This design was run with modified .lib files in place of the original ASAP7 PDK's. Gate delays, capacitances and power were changed (see the excerpt below), so these are not the results of the original ASAP7. The PDK's .lef, .gds and wire RC files are unchanged.

<file path="src/rtl/mux_4x1_lane_sequencer.sv">
// Lane sequencer: captures a LANES-wide word on load and presents one lane per valid/ready beat.
// Optional trailing XOR-parity beat is compiled in with LANE_SEQ_PARITY_EN.
//
// state  | meaning
// IDLE   | waiting for a load; load_ready high
// SEND   | presenting shadow lane idx on out_data
// PARITY | presenting XOR of all lanes (LANE_SEQ_PARITY_EN only)
module mux_4x1_lane_sequencer #(
    parameter  int LANES = 4,
    parameter  int W     = 1,
    localparam int SW    = $clog2(LANES)
) (
    input  logic               clk,
    input  logic               reset,
    input  logic               load_valid,
    output logic               load_ready,
    input  logic [LANES*W-1:0] x_in,
    output logic [SW-1:0]      s_out,
    output logic [W-1:0]       out_data,
    output logic               out_valid,
    input  logic               out_ready,
    output logic               out_last,
    output logic               busy
);

`ifdef LANE_SEQ_PARITY_EN
    typedef enum logic [1:0] {IDLE, SEND, PARITY} state_t;
`else
    typedef enum logic [0:0] {IDLE, SEND} state_t;
`endif

    localparam logic [SW-1:0] LAST_IDX = SW'(LANES - 1);

    state_t               state, state_nxt;
    logic [SW-1:0]        idx, idx_nxt;
    logic [LANES*W-1:0]   shadow, shadow_nxt;
    logic [W-1:0]         lane_word;
    logic [W-1:0]         parity_word;

    always_ff @(posedge clk) begin
        if (reset) begin
            state  <= IDLE;
            idx    <= '0;
            shadow <= '0;
        end else begin
            state  <= state_nxt;
            idx    <= idx_nxt;
            shadow <= shadow_nxt;
        end
    end

    // Lane mux and parity both read only the shadow, never x_in.
    always_comb begin
        lane_word   = '0;
        parity_word = '0;
        for (int i = 0; i < LANES; i++) begin
            if (SW'(i) == idx)
                lane_word = shadow[i*W +: W];
            parity_word = parity_word ^ shadow[i*W +: W];
        end
    end

    always_comb begin
        state_nxt  = state;
        idx_nxt    = idx;
        shadow_nxt = shadow;
        case (state)
            IDLE: begin
                if (load_valid) begin
                    shadow_nxt = x_in;
                    idx_nxt    = '0;
                    state_nxt  = SEND;
                end
            end
            SEND: begin
                if (out_ready) begin
                    if (idx == LAST_IDX) begin
`ifdef LANE_SEQ_PARITY_EN
                        state_nxt = PARITY;
`else
                        state_nxt = IDLE;
`endif
                    end else begin
                        idx_nxt = idx + 1'b1;
                    end
                end
            end
`ifdef LANE_SEQ_PARITY_EN
            PARITY: begin
                if (out_ready)
                    state_nxt = IDLE;
            end
`endif
            default: state_nxt = IDLE;
        endcase
    end

    // Outputs decode registered state only; reset gates load_ready during the reset cycle.
    always_comb begin
        s_out      = idx;
        out_valid  = (state != IDLE);
        busy       = (state != IDLE);
        load_ready = (state == IDLE) && !reset;
`ifdef LANE_SEQ_PARITY_EN
        out_last   = (state == PARITY);
        out_data   = (state == PARITY) ? parity_word : lane_word;
`else
        out_last   = (state == SEND) && (idx == LAST_IDX);
        out_data   = lane_word;
`endif
    end

endmodule

</file>
<file path="config.mk">
export PLATFORM = asap7
export DESIGN_NAME = mux_4x1_lane_sequencer
export DESIGN_NICKNAME = d
export VERILOG_FILES = /design/src/rtl/mux_4x1_lane_sequencer.sv
export SDC_FILE = /design/constraint.sdc
export NUM_CORES = 1
export LEC_CHECK = 0
export BC_NLDM_LIB_FILES = /design/modified/asap7sc7p5t_AO_RVT_FF_nldm_211120.lib /design/modified/asap7sc7p5t_INVBUF_RVT_FF_nldm_220122.lib /design/modified/asap7sc7p5t_OA_RVT_FF_nldm_211120.lib /design/modified/asap7sc7p5t_SIMPLE_RVT_FF_nldm_211120.lib /design/modified/asap7sc7p5t_SEQ_RVT_FF_nldm_220123.lib
export BUFFER_PORTS_ARGS = -buffer_cell BUFx2_ASAP7_75t_R
export CAP_MARGIN = 25
export CORE_UTILIZATION = 28
export CORNER = BC
export DETAILED_ROUTE_END_ITERATION = 7
export PLACE_DENSITY = 0.48
export SETUP_SLACK_MARGIN = 5.0
export SYNTH_ARGS = -nofsm -noshare
export SYNTH_HDL_FRONTEND = slang
export SYNTH_SLANG_ARGS = --single-unit
export TNS_END_PERCENT = 10
</file>
<file path="constraint.sdc">
# times in ps, capacitances in fF
create_clock -name clk -period 414 [get_ports clk]
set_input_delay 41.4 -clock clk [delete_from_list [all_inputs] [get_ports clk]]
set_output_delay 41.4 -clock clk [all_outputs]
set_load 3 [all_outputs]
</file>
<file path="asap7_excerpts/config.mk">
# Excerpt of asap7/config.mk
# A value set with ?= is a default, which the design's own settings replace.
export DONT_USE_CELLS          = *x1p*_ASAP7* *xp*_ASAP7*
export DONT_USE_CELLS          += SDF* ICG*
export PLACE_DENSITY ?= 0.60
export MIN_ROUTING_LAYER       ?= M2
export MIN_CLK_ROUTING_LAYER   ?= M4
export MAX_ROUTING_LAYER       ?= M7
</file>
<file path="asap7_excerpts/tech.lef">
# Excerpt of asap7/lef/asap7_tech_1x_201209.lef
LAYER M2
  TYPE ROUTING ;
  DIRECTION HORIZONTAL ;
  WIDTH 0.018 ;
  PITCH 0.045 0.036 ;
END M2
LAYER M3
  TYPE ROUTING ;
  DIRECTION VERTICAL ;
  PITCH 0.036 ;
  WIDTH 0.018 ;
END M3
LAYER M4
  TYPE ROUTING ;
  DIRECTION HORIZONTAL ;
  PITCH 0.048 ;
  WIDTH 0.024 ;
END M4
LAYER M5
  TYPE ROUTING ;
  DIRECTION VERTICAL ;
  PITCH 0.048 ;
  WIDTH 0.024 ;
END M5
LAYER M6
  TYPE ROUTING ;
  DIRECTION HORIZONTAL ;
  PITCH 0.064 ;
  WIDTH 0.032 ;
END M6
LAYER M7
  TYPE ROUTING ;
  DIRECTION VERTICAL ;
  PITCH 0.064 ;
  WIDTH 0.032 ;
  TYPE ROUTING ;
  DIRECTION VERTICAL ;
END M7
# Excerpt of asap7/lef/asap7sc7p5t_28_R_1x_220121a.lef
SITE asap7sc7p5t
  CLASS CORE ;
  SIZE 0.054 BY 0.270 ;
END asap7sc7p5t
</file>
<file path="asap7_excerpts/setRC.tcl">
# Excerpt of asap7/setRC.tcl
# kohm/um and fF/um, for estimates until the routed wires are extracted.
set_layer_rc -layer M2 -resistance 4.62311E-02 -capacitance 1.84542E-01
set_layer_rc -layer M3 -resistance 3.63251E-02 -capacitance 1.53955E-01
set_layer_rc -layer M4 -resistance 2.03083E-02 -capacitance 1.89434E-01
set_layer_rc -layer M5 -resistance 1.93005E-02 -capacitance 1.71593E-01
set_layer_rc -layer M6 -resistance 1.18619E-02 -capacitance 1.76146E-01
set_layer_rc -layer M7 -resistance 1.25311E-02 -capacitance 1.47030E-01
set_wire_rc -signal -resistance 3.23151E-02 -capacitance 1.73323E-01
set_wire_rc -clock -resistance 5.13971E-02 -capacitance 1.44549E-01
</file>
<file path="asap7_excerpts/modified/cells.lib">
/* modified .lib (not the original values) */
/* Excerpt of the modified library that the flow read. Cells: for some kinds of gate, the type with
   the most instances after synthesis of run 1. Some cells of the worst setup path after synthesis
   of run 1 are included. Delay tables are given for some arcs of that path, cut to the rows and
   columns near its slews and loads. Of an arc's conditions, only those that set its delay on the
   path are kept. The other tables are samples, cut to their first index points. All files have the
   units and conditions of the first. Everything else is left out. */
/* /design/modified/asap7sc7p5t_AO_RVT_FF_nldm_211120.lib (modified) */
library (asap7sc7p5t_AO_RVT_FF_nldm_211120) {
  delay_model : table_lookup;
  capacitive_load_unit (1,ff);
  leakage_power_unit : "1pW";
  time_unit : "1ps";
  voltage_unit : "1V";
  nom_voltage : 0.77;
  lu_table_template (delay_template_7x7_x1) {
    variable_1 : input_net_transition;
    variable_2 : total_output_net_capacitance;
  }
  cell (AO21x1_ASAP7_75t_R) {
    area : 0.08748;
    leakage_power () {
      value : 90.2166;
    }
    pin (Y) {
      direction : output;
      function : "(A1 * A2) + (B)";
      max_capacitance : 46.08;
      timing () {
        related_pin : "B";
        timing_sense : positive_unate;
        timing_type : combinational;
        when : "(!A1 * A2)";
        cell_fall (delay_template_7x7_x1) {
          index_1 ("10, 20");
          index_2 ("2.88, 5.76, 11.52");
          values ( \
            "32.6586, 42.913, 62.7541", \
            "35.8156, 46.0749, 65.8995" \
          );
        }
      }
    }
    pin (A1) {
      direction : input;
      capacitance : 0.570407;
    }
    pin (A2) {
      direction : input;
      capacitance : 0.583439;
    }
    pin (B) {
      direction : input;
      capacitance : 0.583706;
    }
  }
}
/* /design/modified/asap7sc7p5t_INVBUF_RVT_FF_nldm_220122.lib (modified) */
library (asap7sc7p5t_INVBUF_RVT_FF_nldm_211120) {
  lu_table_template (delay_template_7x7_x1) {
    variable_1 : input_net_transition;
    variable_2 : total_output_net_capacitance;
  }
  cell (BUFx6f_ASAP7_75t_R) {
    area : 0.1458;
    leakage_power () {
      value : 193.088;
    }
    pin (Y) {
      direction : output;
      function : "A";
      max_capacitance : 184.32;
      timing () {
        related_pin : "A";
        timing_sense : positive_unate;
        timing_type : combinational;
        cell_rise (delay_template_7x7_x1) {
          index_1 ("5, 10, 20");
          index_2 ("2.88, 5.76, 11.52");
          values ( \
            "10.7324, 12.3632, 15.1832", \
            "12.245, 13.8675, 16.663", \
            "14.6788, 16.3201, 19.1277" \
          );
        }
      }
    }
    pin (A) {
      direction : input;
      capacitance : 1.49314;
    }
  }
  cell (INVx1_ASAP7_75t_R) {
    area : 0.04374;
    leakage_power () {
      value : 24.136;
    }
    pin (Y) {
      direction : output;
      function : "!A";
      max_capacitance : 46.08;
    }
    pin (A) {
      direction : input;
      capacitance : 0.60167;
    }
  }
  cell (INVx4_ASAP7_75t_R) {
    area : 0.08748;
    pin (Y) {
      direction : output;
      function : "!A";
      max_capacitance : 184.32;
      timing () {
        related_pin : "A";
        timing_sense : negative_unate;
        timing_type : combinational;
        cell_fall (delay_template_7x7_x1) {
          index_1 ("20, 40, 80");
          index_2 ("2.88, 5.76");
          values ( \
            "10.6951, 14.9166", \
            "13.3822, 19.0849", \
            "16.5565, 24.0823" \
          );
        }
      }
    }
    pin (A) {
      direction : input;
      capacitance : 2.2821;
    }
  }
}
/* /design/modified/asap7sc7p5t_OA_RVT_FF_nldm_211120.lib (modified) */
library (asap7sc7p5t_OA_RVT_FF_nldm_211120) {
  lu_table_template (delay_template_7x7_x1) {
    variable_1 : input_net_transition;
    variable_2 : total_output_net_capacitance;
  }
  power_lut_template (power_template_7x7_x1) {
    variable_1 : input_transition_time;
    variable_2 : total_output_net_capacitance;
  }
  cell (OA211x2_ASAP7_75t_R) {
    area : 0.11664;
    leakage_power () {
      value : 86.7973;
    }
    pin (Y) {
      direction : output;
      function : "(A1 * B * C) + (A2 * B * C)";
      max_capacitance : 92.16;
      timing () {
        related_pin : "C";
        timing_sense : positive_unate;
        timing_type : combinational;
        when : "(A1 * A2 * B)";
        cell_fall (delay_template_7x7_x1) {
          index_1 ("10, 20, 40, 80");
          index_2 ("1.44, 2.88");
          values ( \
            "45.0128, 49.5936", \
            "50.1635, 54.752", \
            "61.3022, 65.8938", \
            "80.2348, 85.1202" \
          );
        }
      }
      internal_power () {
        related_pin : "C";
        when : "(!A1 * A2 * B)";
        rise_power (power_template_7x7_x1) {
          index_1 ("5, 10");
          index_2 ("1.44, 2.88");
          values ( \
            "0.408762, 0.419448", \
            "0.404971, 0.415296" \
          );
        }
      }
    }
    pin (A1) {
      direction : input;
      capacitance : 0.503284;
    }
    pin (A2) {
      direction : input;
      capacitance : 0.53049;
    }
    pin (B) {
      direction : input;
      capacitance : 0.406426;
    }
    pin (C) {
      direction : input;
      capacitance : 0.415953;
    }
  }
}
/* /design/modified/asap7sc7p5t_SIMPLE_RVT_FF_nldm_211120.lib (modified) */
library (asap7sc7p5t_SIMPLE_RVT_FF_nldm_250407) {
  lu_table_template (delay_template_7x7) {
    variable_1 : input_net_transition;
    variable_2 : total_output_net_capacitance;
  }
  power_lut_template (power_template_7x7) {
    variable_1 : input_transition_time;
    variable_2 : total_output_net_capacitance;
  }
  cell (AND4x2_ASAP7_75t_R) {
    area : 0.11664;
    cell_leakage_power : 46.2152;
    leakage_power () {
      value : 46.2152;
    }
    pin (Y) {
      direction : output;
      function : "(A * B * C * D)";
      max_capacitance : 92.16;
      timing () {
        related_pin : "A";
        timing_sense : positive_unate;
        timing_type : combinational;
        cell_rise (delay_template_7x7) {
          index_1 ("5, 10");
          index_2 ("1.44, 2.88");
          values ( \
            "20.5043, 23.3217", \
            "21.5158, 24.3301" \
          );
        }
      }
    }
    pin (A) {
      direction : input;
      capacitance : 0.505773;
    }
    pin (B) {
      direction : input;
      capacitance : 0.472504;
    }
    pin (C) {
      direction : input;
      capacitance : 0.470753;
    }
    pin (D) {
      direction : input;
      capacitance : 0.484405;
    }
  }
  cell (NAND2x1_ASAP7_75t_R) {
    area : 0.08748;
    cell_leakage_power : 44.5439;
    leakage_power () {
      value : 44.5439;
    }
    pin (Y) {
      direction : output;
      function : "(!A) + (!B)";
      max_capacitance : 46.08;
      timing () {
        related_pin : "A";
        timing_sense : negative_unate;
        timing_type : combinational;
        cell_rise (delay_template_7x7) {
          index_1 ("5, 10");
          index_2 ("0.72, 1.44");
          values ( \
            "12.8732, 16.197", \
            "15.594, 18.9376" \
          );
        }
      }
      internal_power () {
        related_pin : "B";
        rise_power (power_template_7x7) {
          index_1 ("5, 10, 20");
          index_2 ("0.72, 1.44, 2.88");
          values ( \
            "0.481725, 0.526681, 0.567815", \
            "0.439362, 0.478366, 0.523733", \
            "0.424385, 0.447719, 0.479023" \
          );
        }
      }
    }
    pin (A) {
      direction : input;
      capacitance : 0.971082;
    }
    pin (B) {
      direction : input;
      capacitance : 0.972495;
    }
  }
  cell (OR4x1_ASAP7_75t_R) {
    area : 0.10206;
    cell_leakage_power : 49.1689;
    leakage_power () {
      value : 49.1689;
    }
    pin (Y) {
      direction : output;
      function : "(A) + (B) + (C) + (D)";
      max_capacitance : 46.08;
      timing () {
        related_pin : "A";
        timing_sense : positive_unate;
        timing_type : combinational;
        cell_rise (delay_template_7x7) {
          index_1 ("5, 10, 20");
          index_2 ("0.72, 1.44, 2.88");
          values ( \
            "8.76012, 10.5688, 13.961", \
            "10.0118, 11.8227, 15.2247", \
            "11.7372, 13.5842, 17.0152" \
          );
        }
      }
    }
    pin (A) {
      direction : input;
      capacitance : 0.591237;
    }
    pin (B) {
      direction : input;
      capacitance : 0.552281;
    }
    pin (C) {
      direction : input;
      capacitance : 0.551101;
    }
    pin (D) {
      direction : input;
      capacitance : 0.567399;
    }
  }
}
/* /design/modified/asap7sc7p5t_SEQ_RVT_FF_nldm_220123.lib (modified) */
library (asap7sc7p5t_SEQ_RVT_FF_nldm_220123) {
  lu_table_template (delay_template_7x7) {
    variable_1 : input_net_transition;
    variable_2 : total_output_net_capacitance;
  }
  power_lut_template (passive_power_template_7x1) {
    variable_1 : input_transition_time;
  }
  cell (DFFHQNx1_ASAP7_75t_R) {
    area : 0.2916;
    leakage_power () {
      value : 167.275;
    }
    pin (QN) {
      direction : output;
      function : "IQN";
      max_capacitance : 46.08;
      timing () {
        related_pin : "CLK";
        timing_sense : non_unate;
        timing_type : rising_edge;
        cell_rise (delay_template_7x7) {
          index_1 ("5, 10");
          index_2 ("2.88, 5.76");
          values ( \
            "48.4875, 58.8804", \
            "50.2423, 60.6586" \
          );
        }
      }
    }
    pin (CLK) {
      direction : input;
      capacitance : 0.589871;
      internal_power () {
        when : "(!D * !QN)";
        fall_power (passive_power_template_7x1) {
          index_1 ("5, 10");
          values ( \
            "0.751836, 0.745767" \
          );
        }
      }
    }
    pin (D) {
      direction : input;
      capacitance : 0.702125;
    }
    ff (IQN,IQNN) {
      clocked_on : "CLK";
      next_state : "!D";
    }
  }
}
</file>
The following results are with the modified .lib, not the original.
* Cells and area after synthesis of run 1, for the excerpt's cell types
** Cells by type
- DFFHQNx1 :: count 7, area 2.041 sq um
- OA211x2 :: count 6, area 0.700 sq um
- NAND2x1 :: count 6, area 0.525 sq um
- INVx1 :: count 6, area 0.262 sq um
- OR4x1 :: count 2, area 0.204 sq um
- AO21x1 :: count 2, area 0.175 sq um
- BUFx6f :: count 1, area 0.146 sq um
- AND4x2 :: count 1, area 0.117 sq um
- INVx4 :: count 1, area 0.087 sq um
- types not in the excerpt (8) :: count 9, area 0.904 sq um
- total :: count 41, area 5.161 sq um

* Worst setup path after synthesis of run 1, arc by arc
Ideal clock, no wire load.
** Launch
- Kind :: register to output
- Clock arrival at the launching flip-flop :: 0.0 ps
** Arc by arc
- DFFHQNx1 :: pins CLK -> QN, edge in and out rise -> rise, input slew 0.0 ps, fanout 6, load 5.63 fF, cell delay 56.6 ps
- INVx4 :: pins A -> Y, edge in and out rise -> fall, input slew 47.0 ps, fanout 4, load 4.55 fF, cell delay 17.4 ps
- OA211x2 :: pins C -> Y, edge in and out fall -> fall, input slew 22.5 ps, fanout 1, load 0.58 fF, cell delay 48.8 ps
- AO21x1 :: pins B -> Y, edge in and out fall -> fall, input slew 14.3 ps, fanout 1, load 3.00 fF, cell delay 34.4 ps
** End of the path
- Arrival :: 157.3 ps
- Required time :: 372.6 ps
- Path slack :: 215.3 ps

The following results are with the modified .lib, not the original.
==> results_tabular.tex, run 1 <==
\begin{tabular}{lr}
\hline
Metric & Value \\
\hline
\multicolumn{2}{l}{\textbf{CTS}} \\
Clock-pin transition on the worst setup and hold timing paths & 11 ps \\
Post-CTS Resized & 0 \\
Clock tree from TritonCTS & built \\
Bufs on Longest Clock Path & 2 \\
Inserted Clock Buffers & 3 \\
CTS sink cnt & 7 \\
Root Buffer Master & BUFx2\_ASAP7\_75t\_R \\
Source-to-sink clock delay at the later pin of the worst-skew pair & 27 ps \\
Post-CTS setup buffer count & 0 \\
Deepest level of the CTS H-tree & 1 \\
Quantity of hold-fixing buffers added after cts & 0 \\
\multicolumn{2}{l}{\textbf{STA}} \\
Slew headroom & 79.5\% \\
Period utilization & 56.2\% \\
Final setup viols & 0 \\
Number of failing hold endpoints at the final stage & 0 \\
Max Slew Vio Count & 0 \\
Setup TNS & 0 ps \\
Shortest period the worst path allows & 233 ps \\
Transition time at the pin with the least slew margin & 65.6 ps \\
Hold slack & 34.9 ps \\
Worst clock skew on the final layout & 1.19 ps \\
Unrepaired setup endpoints after global routing & no \\
FMAX & 4300 MHz \\
\multicolumn{2}{l}{\textbf{Final layout}} \\
Area used by multi-input combinational logic & 2.55 µm² \\
Finished Layout Cells & 87 \\
Number of antenna repair diodes & 0 \\
Area grow syn2layout & 37.6\% \\
Number of filler instances in the final layout & 112 \\
Layout cell share with drive strength beyond 1 & 50.9\% \\
Net count, final & 66 \\
Seq. cell area & 2.04 µm² \\
\multicolumn{2}{l}{\textbf{Critical path}} \\
Critical Path AT & 191 ps \\
CP required & 373 ps \\
Critical path class & reg2out \\
CP endpoint kind & primary output \\
Top fanout value on the critical path & 6 \\
Critical Path Source Type & register \\
\multicolumn{2}{l}{\textbf{Detailed routing}} \\
Average vias per placed instance & 4.53 \\
Via count & 394 \\
DRC errors left & 0 \\
Wirelength, routed & 98 µm \\
Initial drt markers & 8 \\
Antenna viol nets, final & 0 \\
DR pass1 iterations & 2 \\
Routed wire length per instance & 1.13 µm \\
\multicolumn{2}{l}{\textbf{Yosys}} \\
Number of synthesized register bits & 7 \\
Synth warn & 1 \\
Average instance area after synthesis & 0.126 µm² \\
Netlist Area Pre-Place & 5.16 µm² \\
Syn Nets & 49 \\
Combinational family with the most area after synthesis & simple AND/OR/NAND/NOR gates \\
Adder and majority gate portion of the synthesized area & 0\% \\
Fraction of the mapped netlist area in simple logic gates & 26.0\% \\
Compound-Gate Fraction of Synth Area & 23.4\% \\
Sequential element share of the synthesized area & 39.5\% \\
XOR/XNOR Fraction of Synth Area & 0\% \\
Number of standard cells after synthesis & 41 \\
Number of unique standard cell types used by synthesis & 17 \\
\multicolumn{2}{l}{\textbf{Pwr}} \\
Leakage component of the power & 3.31 nW \\
Pwr Density & 9540 nW/µm² \\
IR drop worst, VDD & 2.01 mV \\
\multicolumn{2}{l}{\textbf{Die}} \\
Initial Util & 29.9\% \\
Number of core rows & 15 \\
Std-Cell Core Area & 17.3 µm² \\
Die Y-Extent & 6.29 µm \\
Boundary Pins & 15 \\
Horizontal die dimension & 6.29 µm \\
Total die area & 39.6 µm² \\
\multicolumn{2}{l}{\textbf{Placement}} \\
Dpl cells & 83 \\
Port buffer count & 14 \\
Sum of net half-perimeters after detailed placement & 77.1 µm \\
Final Wtd Congestion & 0.458 \\
\multicolumn{2}{l}{\textbf{Status}} \\
Outcome & finished, final reports clean \\
\multicolumn{2}{l}{\textbf{Global routing}} \\
Overall fraction of global-route tracks in use & 3.42\% \\
Via count of the first global-routing pass & 390 \\
Global-route wire length before repair & 170 µm \\
Largest net degree at the start of global routing & 10 \\
GRT overflow & 0 \\
\multicolumn{2}{l}{\textbf{Hold path}} \\
Worst hold-check path type & in2reg \\
\multicolumn{2}{l}{\textbf{Flow run}} \\
Maximum capacitance violations & 0 \\
\hline
\end{tabular}
## kinds of logic after synthesis
group | Yosys count
compound gates | 11
simple gates | 14
buf+inv | 9
flops | 7
## area by class of cell
type / count / share of cell area (%)
inverters: 7 / 4.93
multi-input cells: 25 / 35.9
repair buffers: 14 / 14.4
flip-flops and latches: 7 / 28.7
clock buffers: 3 / 3.08
well taps: 30 / 12.3
clock inverters: 1 / 0.616
## worst max-delay path: stages (launching register included)
cell                  delay (ps)
DFFHQNx1_ASAP7_75t_R          62
INVx4_ASAP7_75t_R             13
OA211x2_ASAP7_75t_R           46
AO21x1_ASAP7_75t_R            25
BUFx2_ASAP7_75t_R             17
## cells in the mapped netlist (all sizes together)
cell type  number  area (µm²)
AND2            1      0.0875
AND3            1      0.0875
AND4            1       0.117
AO21            2       0.175
BUF             2       0.219
DFFHQN          7        2.04
INV             7       0.350
NAND2           7       0.671
OA21            1       0.102
OA211           6       0.700
OAI21           2       0.233
OR2             1      0.0875
OR3             1      0.0875
OR4             2       0.204
## worst paths after layout
path	from	to	slack, ps	depth (start not counted)
max reg2reg	busy	shadow[3]	229	3
min	load_valid	s_out[0]	35	3
max	s_out[0]	out_data	181	4
min reg2reg	s_out[1]	s_out[1]	65	2
## sequential cells by signal (all words and copies together) (netlist names)
| name | cells |
|---|---|
| busy | 1 |
| shadow | 4 |
| s_out | 2 |
## cell usage in the layout, fill, tap and decap left out, drive strengths merged
| master | instances |
|---|---|
| AND2 | 1 |
| AND3 | 1 |
| AND4 | 1 |
| AO21 | 2 |
| BUF | 17 |
| DFFHQN | 7 |
| INV | 8 |
| NAND2 | 7 |
| OA21 | 1 |
| OA211 | 6 |
| OAI21 | 2 |
| OR2 | 1 |
| OR3 | 1 |
| OR4 | 2 |
## routing by layer
metal / vias up / GRT usage, % / wire [µm] / share of wire, %
M1: 170 / - / - / -
M2: 192 / 7.28 / 41 / 42
M3: 24 / 5.71 / 43 / 44
M4: 8 / 2.99 / 8 / 8.2
M5: 0 / 0.948 / 4 / 4.1
M6: 0 / 0 / 0 / 0
M7: - / 0 / 0 / 0
## power by group
| group | switching, mW | total [mW] | internal (mW) |
|---|---|---|---|
| combinational | 0.00510 | 0.0140 | 0.00890 |
| clock | 0.0105 | 0.0235 | 0.0130 |
| sequential | 0.00199 | 0.0303 | 0.0283 |
## per-stage QoR
stage | util (%) | instance area (µm²) | setup slack [ps] | total power [mW]
floorplan | - | 5.16 | 215 | 0.0416
global placement | 39.6 | 6.84 | 212 | 0.0452
detailed placement | 39.6 | 6.84 | 211 | 0.0451
CTS | 41.1 | 7.10 | 180 | 0.0688
global route | 41.1 | 7.10 | 174 | 0.0699
finish | 41.1 | 7.10 | 181 | 0.0678
Note: power is estimated with default switching activity, not from simulation.
==> inputs of run 2 (changes only) <==
--- a/config.mk
+++ b/config.mk
@@ -5,6 +5,7 @@
 export SDC_FILE = /design/constraint.sdc
 export NUM_CORES = 1
 export LEC_CHECK = 0
+export ABC_AREA = 1
 export BC_NLDM_LIB_FILES = /design/modified/asap7sc7p5t_AO_RVT_FF_nldm_211120.lib /design/modified/asap7sc7p5t_INVBUF_RVT_FF_nldm_220122.lib /design/modified/asap7sc7p5t_OA_RVT_FF_nldm_211120.lib /design/modified/asap7sc7p5t_SIMPLE_RVT_FF_nldm_211120.lib /design/modified/asap7sc7p5t_SEQ_RVT_FF_nldm_220123.lib
 export BUFFER_PORTS_ARGS = -buffer_cell BUFx2_ASAP7_75t_R
 export CAP_MARGIN = 25
==> constraint.sdc (replaced) <==
# times in ps, capacitances in fF
create_clock -name clk -period 216 [get_ports clk]
set_input_delay 21.6 -clock clk [delete_from_list [all_inputs] [get_ports clk]]
set_output_delay 21.6 -clock clk [all_outputs]
set_load 3 [all_outputs]
The following results are with the modified .lib, not the original.
==> run 2 against run 1 <==
  * Core utilization decreased by 0.21 points
  * Area after synthesis rose by 12%
  * Power is 94% higher
  * Flip-flop and latch count unchanged
  * Sequential power grew 89%
  * Count of clock-buffer cells in the layout did not move
  * Critical path depth increased by 1
  * Setup slack got worse by 150 ps
==> results_tabular.tex, run 2 <==
\begin{tabular}{lr}
\hline
Metric & Value \\
\hline
\multicolumn{2}{l}{\textbf{Status}} \\
Outcome & finished, final reports clean \\
\multicolumn{2}{l}{\textbf{Critical path}} \\
Critical Path AT & 168 ps (-23 ps) \\
Critical path class & reg2out \\
CP endpoint kind & primary output \\
Top fanout value on the critical path & 5 (-1) \\
CP required & 194 ps (-178 ps) \\
Reg-to-Reg Start & busy \\
Beginning of the critical path & s\_out[0] \\
Critical Path Source Type & register \\
\multicolumn{2}{l}{\textbf{Placement}} \\
Final Wtd Congestion & 0.479 (+4.6\%) \\
Sum of net half-perimeters after detailed placement & 91.9 µm (+19\%) \\
Place WS & 56.4 ps (-155 ps) \\
Port buffer count & 14 (unchanged) \\
\multicolumn{2}{l}{\textbf{Detailed routing}} \\
Routed wire length per instance & 1.17 µm (+3.9\%) \\
DRC errors left & 0 (unchanged) \\
Wirelength, routed & 110 µm (+12\%) \\
DR pass1 iterations & 2 (unchanged) \\
Antenna viol nets, final & 0 (unchanged) \\
Initial drt markers & 1 (-7) \\
Average vias per placed instance & 4.67 (+3.1\%) \\
Via count & 439 (+11\%) \\
\multicolumn{2}{l}{\textbf{Pwr}} \\
IR drop worst, VDD & 4.52 mV (+130\%) \\
Leakage component of the power & 3.62 nW (+9.4\%) \\
Pwr Density & 16600 nW/µm² (+74\%) \\
Power, Total & 0.132 mW (+94\%) \\
\multicolumn{2}{l}{\textbf{Final layout}} \\
Area grow syn2layout & 37.1\% \\
Max reg flops & 4 (unchanged) \\
Final core utilization & 40.9\% (-0.21 points) \\
Most frequent cells in the layout & 17 x BUFx2\_ASAP7\_75t\_R, 7 x DFFHQNx1\_ASAP7\_75t\_R, 5 x AND3x1\_ASAP7\_75t\_R, 4 x NOR2x1\_ASAP7\_75t\_R, 4 x OA21x2\_ASAP7\_75t\_R \\
Largest Register & shadow \\
Number of filler instances in the final layout & 103 (-8.0\%) \\
Layout cell share with drive strength beyond 1 & 51.6\% (+0.74 points) \\
Number of antenna repair diodes & 0 (unchanged) \\
Leading cell type in the layout, fill and taps excluded & BUFx2\_ASAP7\_75t\_R \\
Net count, final & 71 (+7.6\%) \\
\multicolumn{2}{l}{\textbf{Die}} \\
Initial Util & 29.8\% (-0.051 points) \\
Std-Cell Core Area & 19.4 µm² (+12\%) \\
Boundary Pins & 15 (unchanged) \\
Horizontal die dimension & 6.54 µm (+3.9\%) \\
Number of core rows & 16 (+1) \\
Die Y-Extent & 6.54 µm (+3.9\%) \\
Total die area & 42.8 µm² (+8.0\%) \\
\multicolumn{2}{l}{\textbf{CTS}} \\
Clock-pin transition on the worst setup and hold timing paths & 11 ps (about the same) \\
Source-to-sink clock delay at the later pin of the worst-skew pair & 27 ps (about the same) \\
Root Buffer Master & BUFx2\_ASAP7\_75t\_R \\
Post-CTS Resized & 0 (unchanged) \\
Post-CTS setup buffer count & 0 (unchanged) \\
Clock tree from TritonCTS & built \\
CTS sink cnt & 7 (unchanged) \\
Bufs on Longest Clock Path & 2 (unchanged) \\
Inserted Clock Buffers & 3 (unchanged) \\
Deepest level of the CTS H-tree & 1 (unchanged) \\
Quantity of hold-fixing buffers added after cts & 0 (unchanged) \\
\multicolumn{2}{l}{\textbf{STA}} \\
Slew headroom & 81.0\% (+1.5 points) \\
FMAX & 5280 MHz \\
Transition time at the pin with the least slew margin & 60.8 ps (-4.77 ps) \\
Hold slack & 14.0 ps (-20.9 ps) \\
Crit path setup slack, layout & 26.6 ps (-155 ps) \\
Unrepaired setup endpoints after global routing & no \\
Setup TNS & 0 ps (unchanged) \\
Worst clock skew on the final layout & 1.42 ps (+0.229 ps) \\
Period utilization & 87.7\% \\
Final setup viols & 0 (unchanged) \\
Shortest period the worst path allows & 189 ps \\
Number of failing hold endpoints at the final stage & 0 (unchanged) \\
Max Slew Vio Count & 0 (unchanged) \\
\multicolumn{2}{l}{\textbf{Yosys}} \\
Post-synthesis cell type with the largest combined area & DFFHQNx1\_ASAP7\_75t\_R \\
Proportion of netlist area held by the largest area contributor & 35.4\% (-4.2 points) \\
Adder and majority gate portion of the synthesized area & 0\% (unchanged) \\
Syn Nets & 53 (+8.2\%) \\
Synth warn & 1 (unchanged) \\
Most common library cells after synthesis & 7 x DFFHQNx1\_ASAP7\_75t\_R, 5 x AND3x1\_ASAP7\_75t\_R, 4 x NOR2x1\_ASAP7\_75t\_R, 4 x OA21x2\_ASAP7\_75t\_R \\
Average instance area after synthesis & 0.128 µm² (+1.9\%) \\
Fraction of the mapped netlist area in simple logic gates & 31.8\% (+5.8 points) \\
XOR/XNOR Fraction of Synth Area & 0\% (unchanged) \\
Netlist Area Pre-Place & 5.77 µm² (+12\%) \\
Combinational family with the most area after synthesis & simple AND/OR/NAND/NOR gates \\
Number of synthesized register bits & 7 (unchanged) \\
Most common flop cell mapped by yosys & DFFHQNx1\_ASAP7\_75t\_R \\
Cell types with the largest area share after synthesis & DFFHQNx1\_ASAP7\_75t\_R 35\%, AND3x1\_ASAP7\_75t\_R 7.6\%, OA21x2\_ASAP7\_75t\_R 7.1\% \\
Share of flip-flops with an asynchronous set or reset & 0\% (unchanged) \\
Number of standard cells after synthesis & 45 (+9.8\%) \\
Sequential element share of the synthesized area & 35.4\% (-4.2 points) \\
Compound-Gate Fraction of Synth Area & 25.3\% (+1.8 points) \\
Number of unique standard cell types used by synthesis & 19 (+2) \\
Cell with the most instances after synthesis & DFFHQNx1\_ASAP7\_75t\_R \\
\multicolumn{2}{l}{\textbf{Hold path}} \\
Hold Crit Start & out\_ready \\
Worst hold-check path type & in2reg \\
\multicolumn{2}{l}{\textbf{Global routing}} \\
Global-route wire length before repair & 186 µm (+9.4\%) \\
Overall fraction of global-route tracks in use & 3.65\% (+0.23 points) \\
GRT overflow & 0 (unchanged) \\
Via count of the first global-routing pass & 470 (+21\%) \\
Largest net degree at the start of global routing & 9 (-1) \\
\multicolumn{2}{l}{\textbf{Flow run}} \\
Maximum capacitance violations & 0 (unchanged) \\
\hline
\end{tabular}
[run 2: cell types whose count changed in the layout (fill, tap and decap cells not counted), sizes merged]
cell / delta
AND2: +3
AND3: +4
AND4: -1
AOI21: +3
AOI211: +1
INV: -2
NAND2: -6
NOR2: +6
OA21: +3
OA211: -6
OAI21: +1
OR2: +1
OR4: -2
[run 2: metrics by stage]
stage,area (µm²),std cells
CTS,7.92,94
global route,7.92,94
global placement,7.65,90
floorplan,5.77,45
detailed placement,7.65,90
finish,7.92,94
[run 2: where the power goes]
part           total [mW]  switching, mW  internal, mW  leakage [nW]
registers          0.0573        0.00352        0.0538          1.26
clock network      0.0449         0.0200        0.0249         0.109
logic              0.0295         0.0127        0.0167          2.25
total               0.132         0.0362        0.0955          3.62
[run 2: worst paths after layout]
check	end	slack [ps]	depth (start not counted)
max	out_data	27	5
max reg2reg	s_out[0]	63	5
min reg2reg	s_out[0]	64	2
min	busy	14	3
[run 2: critical path, cell delays in order (launching register included)]
cell	delay (ps)
DFFHQNx1_ASAP7_75t_R	60
INVx3_ASAP7_75t_R	20
OR3x1_ASAP7_75t_R	22
OAI21x1_ASAP7_75t_R	9
OR2x2_ASAP7_75t_R	15
BUFx2_ASAP7_75t_R	15
[run 2: logic make-up after synthesis]
logic type             after synthesis
DFF                                  7
buffers and inverters                6
AOI/OAI and AO/OA                   13
and+or+nand+nor                     19
[run 2: final cells by class]
class / instances / area [µm²] / area share [%]
clock buffer: 3 / 0.219 / 2.76
clock inverter: 1 / 0.0437 / 0.552
inverter: 5 / 0.365 / 4.60
multi-input combinational: 32 / 3.30 / 41.6
sequential: 7 / 2.04 / 25.8
tap: 32 / 0.933 / 11.8
timing repair buffer: 14 / 1.02 / 12.9
[run 2: metal layers]
metal  vias up  GRT usage [%]  part of all wire, %  wire (µm)
M1         182              -                    -          -
M2         218           6.93                   37         41
M3          24           5.88                   41         45
M4          13           1.40                  7.3          8
M5           2           4.10                   12         13
M6           0              0                    0          0
M7           -              0                    0          0
==> inputs of run 3 (changes only) <==
--- a/config.mk
+++ b/config.mk
@@ -9,10 +9,11 @@
 export BC_NLDM_LIB_FILES = /design/modified/asap7sc7p5t_AO_RVT_FF_nldm_211120.lib /design/modified/asap7sc7p5t_INVBUF_RVT_FF_nldm_220122.lib /design/modified/asap7sc7p5t_OA_RVT_FF_nldm_211120.lib /design/modified/asap7sc7p5t_SIMPLE_RVT_FF_nldm_211120.lib /design/modified/asap7sc7p5t_SEQ_RVT_FF_nldm_220123.lib
 export BUFFER_PORTS_ARGS = -buffer_cell BUFx2_ASAP7_75t_R
 export CAP_MARGIN = 25
-export CORE_UTILIZATION = 28
+export CORE_AREA = 1 1 5.1 5.3
 export CORNER = BC
 export DETAILED_ROUTE_END_ITERATION = 7
-export PLACE_DENSITY = 0.48
+export DIE_AREA = 0 0 6.1 6.3
+export PLACE_DENSITY = 0.57
 export SETUP_SLACK_MARGIN = 5.0
 export SYNTH_ARGS = -nofsm -noshare
 export SYNTH_HDL_FRONTEND = slang
The following results are with the modified .lib, not the original.
==> run 3 against run 2 <==
  * Global-route usage grew 0.22 points
  * Critical path depth is the same
  * Sequential power is essentially flat
  * First-iteration DRC count shrank 100%
  * Clock power grew 14%
  * Non-clock buffer count is the same
  * Count of clock-buffer cells in the layout is the same
==> results_tabular.tex, run 3 (synthesis results as in run 2) <==
\begin{tabular}{lr}
\hline
Metric & Value \\
\hline
\multicolumn{2}{l}{\textbf{Die}} \\
Initial Util & 35.2\% (+5.4 points) \\
Total die area & 38.4 µm² (-10\%) \\
Boundary Pins & 15 (unchanged) \\
Number of core rows & 15 (-1) \\
Std-Cell Core Area & 16.4 µm² (-15\%) \\
Horizontal die dimension & 6.10 µm (-6.7\%) \\
Die Y-Extent & 6.30 µm (-3.7\%) \\
\multicolumn{2}{l}{\textbf{STA}} \\
Slew headroom & 81.0\% (about the same) \\
Unrepaired setup endpoints after global routing & no \\
Worst clock skew on the final layout & 2.09 ps (+0.677 ps) \\
Hold slack & 11.8 ps (-2.18 ps) \\
FMAX & 5250 MHz (-0.51\%) \\
Shortest period the worst path allows & 190 ps (+0.972 ps) \\
Period utilization & 88.2\% (+0.45 points) \\
Max Slew Vio Count & 0 (unchanged) \\
Number of failing hold endpoints at the final stage & 0 (unchanged) \\
Transition time at the pin with the least slew margin & 60.8 ps (-0.0109 ps) \\
Final setup viols & 0 (unchanged) \\
Setup TNS & 0 ps (unchanged) \\
Crit path setup slack, layout & 25.6 ps (-0.972 ps) \\
\multicolumn{2}{l}{\textbf{Critical path}} \\
Capturing point of the worst reg2reg path & s\_out[0] \\
Slowest cell on the critical path & DFFHQNx1\_ASAP7\_75t\_R \\
Critical-path cell list & INVx3 -> OR3x1 -> OAI21x1 -> OR2x2 -> BUFx2 \\
Reg-to-Reg Start & busy \\
Top fanout value on the critical path & 5 (unchanged) \\
Critical Path AT & 169 ps (about the same) \\
Critical path class & reg2out \\
R2R depth & 5 (unchanged) \\
Critical Path Source Type & register \\
Biggest cell delay along the critical path & 60 ps (about the same) \\
Top cell family by delay on the critical path & flip-flops \\
Sum of buffers and inverters on the critical path & 2 (unchanged) \\
Setup slack of the worst register-to-register path & 63 ps (about the same) \\
CP endpoint kind & primary output \\
CP required & 194 ps (about the same) \\
\multicolumn{2}{l}{\textbf{Global routing}} \\
Global-route wire length before repair & 178 µm (-4.3\%) \\
Most congested layer reported by global routing & M2 \\
Overall fraction of global-route tracks in use & 3.86\% (+0.22 points) \\
M3 capacity usage during global routing & 6.27\% (+0.38 points) \\
Largest net degree at the start of global routing & 9 (unchanged) \\
GR M2 Demand/Resource & 7.56\% (+0.63 points) \\
Via count of the first global-routing pass & 451 (-4.0\%) \\
GRT overflow & 0 (unchanged) \\
M4 track demand over resource in global routing & 1.49\% (+0.091 points) \\
\multicolumn{2}{l}{\textbf{Final layout}} \\
Leading cell type in the layout, fill and taps excluded & BUFx2\_ASAP7\_75t\_R \\
Post-route cell area & 7.89 µm² (-0.37\%) \\
Finished Layout Cells & 92 (-2.1\%) \\
Seq. cell area & 2.04 µm² (unchanged) \\
Number of filler instances in the final layout & 96 (-6.8\%) \\
Final core utilization & 48.1\% (+7.2 points) \\
Largest Register & shadow \\
Net count, final & 71 (unchanged) \\
Layout cell share with drive strength beyond 1 & 53.2\% (+1.6 points) \\
Most frequent cells in the layout & 17 x BUFx2\_ASAP7\_75t\_R, 7 x DFFHQNx1\_ASAP7\_75t\_R, 5 x AND3x1\_ASAP7\_75t\_R, 4 x NOR2x1\_ASAP7\_75t\_R, 4 x OA21x2\_ASAP7\_75t\_R \\
Max reg flops & 4 (unchanged) \\
Area used by multi-input combinational logic & 3.30 µm² (unchanged) \\
Area grow syn2layout & 36.6\% \\
Number of antenna repair diodes & 0 (unchanged) \\
\multicolumn{2}{l}{\textbf{CTS}} \\
CTS sink cnt & 7 (unchanged) \\
Source-to-sink clock delay at the later pin of the worst-skew pair & 28 ps (about the same) \\
Root Buffer Master & BUFx2\_ASAP7\_75t\_R \\
Post-CTS Resized & 0 (unchanged) \\
Clock-pin transition on the worst setup and hold timing paths & 14 ps (+3 ps) \\
Post-CTS setup buffer count & 0 (unchanged) \\
Quantity of hold-fixing buffers added after cts & 0 (unchanged) \\
Clock tree from TritonCTS & built \\
Bufs on Longest Clock Path & 2 (unchanged) \\
Deepest level of the CTS H-tree & 1 (unchanged) \\
Inserted Clock Buffers & 3 (unchanged) \\
\multicolumn{2}{l}{\textbf{Hold path}} \\
Hold Crit Start & out\_ready \\
Worst-case hold path end point & busy \\
Cell depth of the worst min-delay path & 3 (unchanged) \\
Worst hold-check path type & in2reg \\
\multicolumn{2}{l}{\textbf{Pwr}} \\
Pwr Density & 17400 nW/µm² (+4.8\%) \\
Power, Total & 0.138 mW (+4.4\%) \\
Leakage component of the power & 3.65 nW (+0.67\%) \\
IR drop worst, VDD & 2.24 mV (-50\%) \\
\multicolumn{2}{l}{\textbf{Detailed routing}} \\
DRC errors left & 0 (unchanged) \\
Routed wire length per instance & 1.13 µm (-3.4\%) \\
Average vias per placed instance & 4.89 (+4.7\%) \\
DRT M2 WL & 42 µm (+2.4\%) \\
Antenna viol nets, final & 0 (unchanged) \\
Initial drt markers & 0 (-1) \\
Routed length on M3 & 46 µm (+2.2\%) \\
DR pass1 iterations & 1 (-1) \\
Wirelength, routed & 104 µm (-5.5\%) \\
M4 wirelength from detailed routing & 6 µm (-25\%) \\
Via count & 450 (+2.5\%) \\
\multicolumn{2}{l}{\textbf{Flow run}} \\
Maximum capacitance violations & 0 (unchanged) \\
\multicolumn{2}{l}{\textbf{Placement}} \\
Dpl cells & 88 (-2.2\%) \\
Final Wtd Congestion & 0.483 (+0.75\%) \\
Port buffer count & 14 (unchanged) \\
Place WS & 57.9 ps (+1.49 ps) \\
DP Area & 7.60 µm² (-0.76\%) \\
Sum of net half-perimeters after detailed placement & 85.5 µm (-7.0\%) \\
\multicolumn{2}{l}{\textbf{Status}} \\
Outcome & finished, final reports clean \\
\hline
\end{tabular}
-- run 3: tightest hold or removal path: stages --
cell and delay [ps]:
BUFx2_ASAP7_75t_R 9, AND2x4_ASAP7_75t_R 12, AOI21x1_ASAP7_75t_R 10
-- run 3: worst max path at each step --
stage	endpoint	startpoint	slack, ps	cells after the start
finish	out_data	s_out[0]	26	5
global route	out_data	s_out[0]	21	5
CTS	out_data	s_out[0]	26	5
detailed placement	out_data	s_out[0]	58	5
global placement	out_data	s_out[0]	57	5
floorplan	s_out[0]	busy	63	5
-- run 3: layout make-up --
type / instances / share of cell area (%)
tap: 30 / 11.1
sequential: 7 / 25.9
inverter: 5 / 4.62
timing repair buffer: 14 / 12.9
clock buffer: 3 / 2.77
multi-input combinational: 32 / 41.8
clock inverter: 1 / 0.924
-- run 3: routing by layer --
layer,vias to the layer above,share of wire (%)
M3,21,44
M7,-,0
M5,0,7.7
M2,236,40
M4,11,5.8
M1,182,-
M6,0,0
-- run 3: where the power goes --
| group | internal [mW] | switching, mW |
|---|---|---|
| combinational | 0.0167 | 0.0126 |
| sequential | 0.0537 | 0.00354 |
| clock | 0.0272 | 0.0239 |
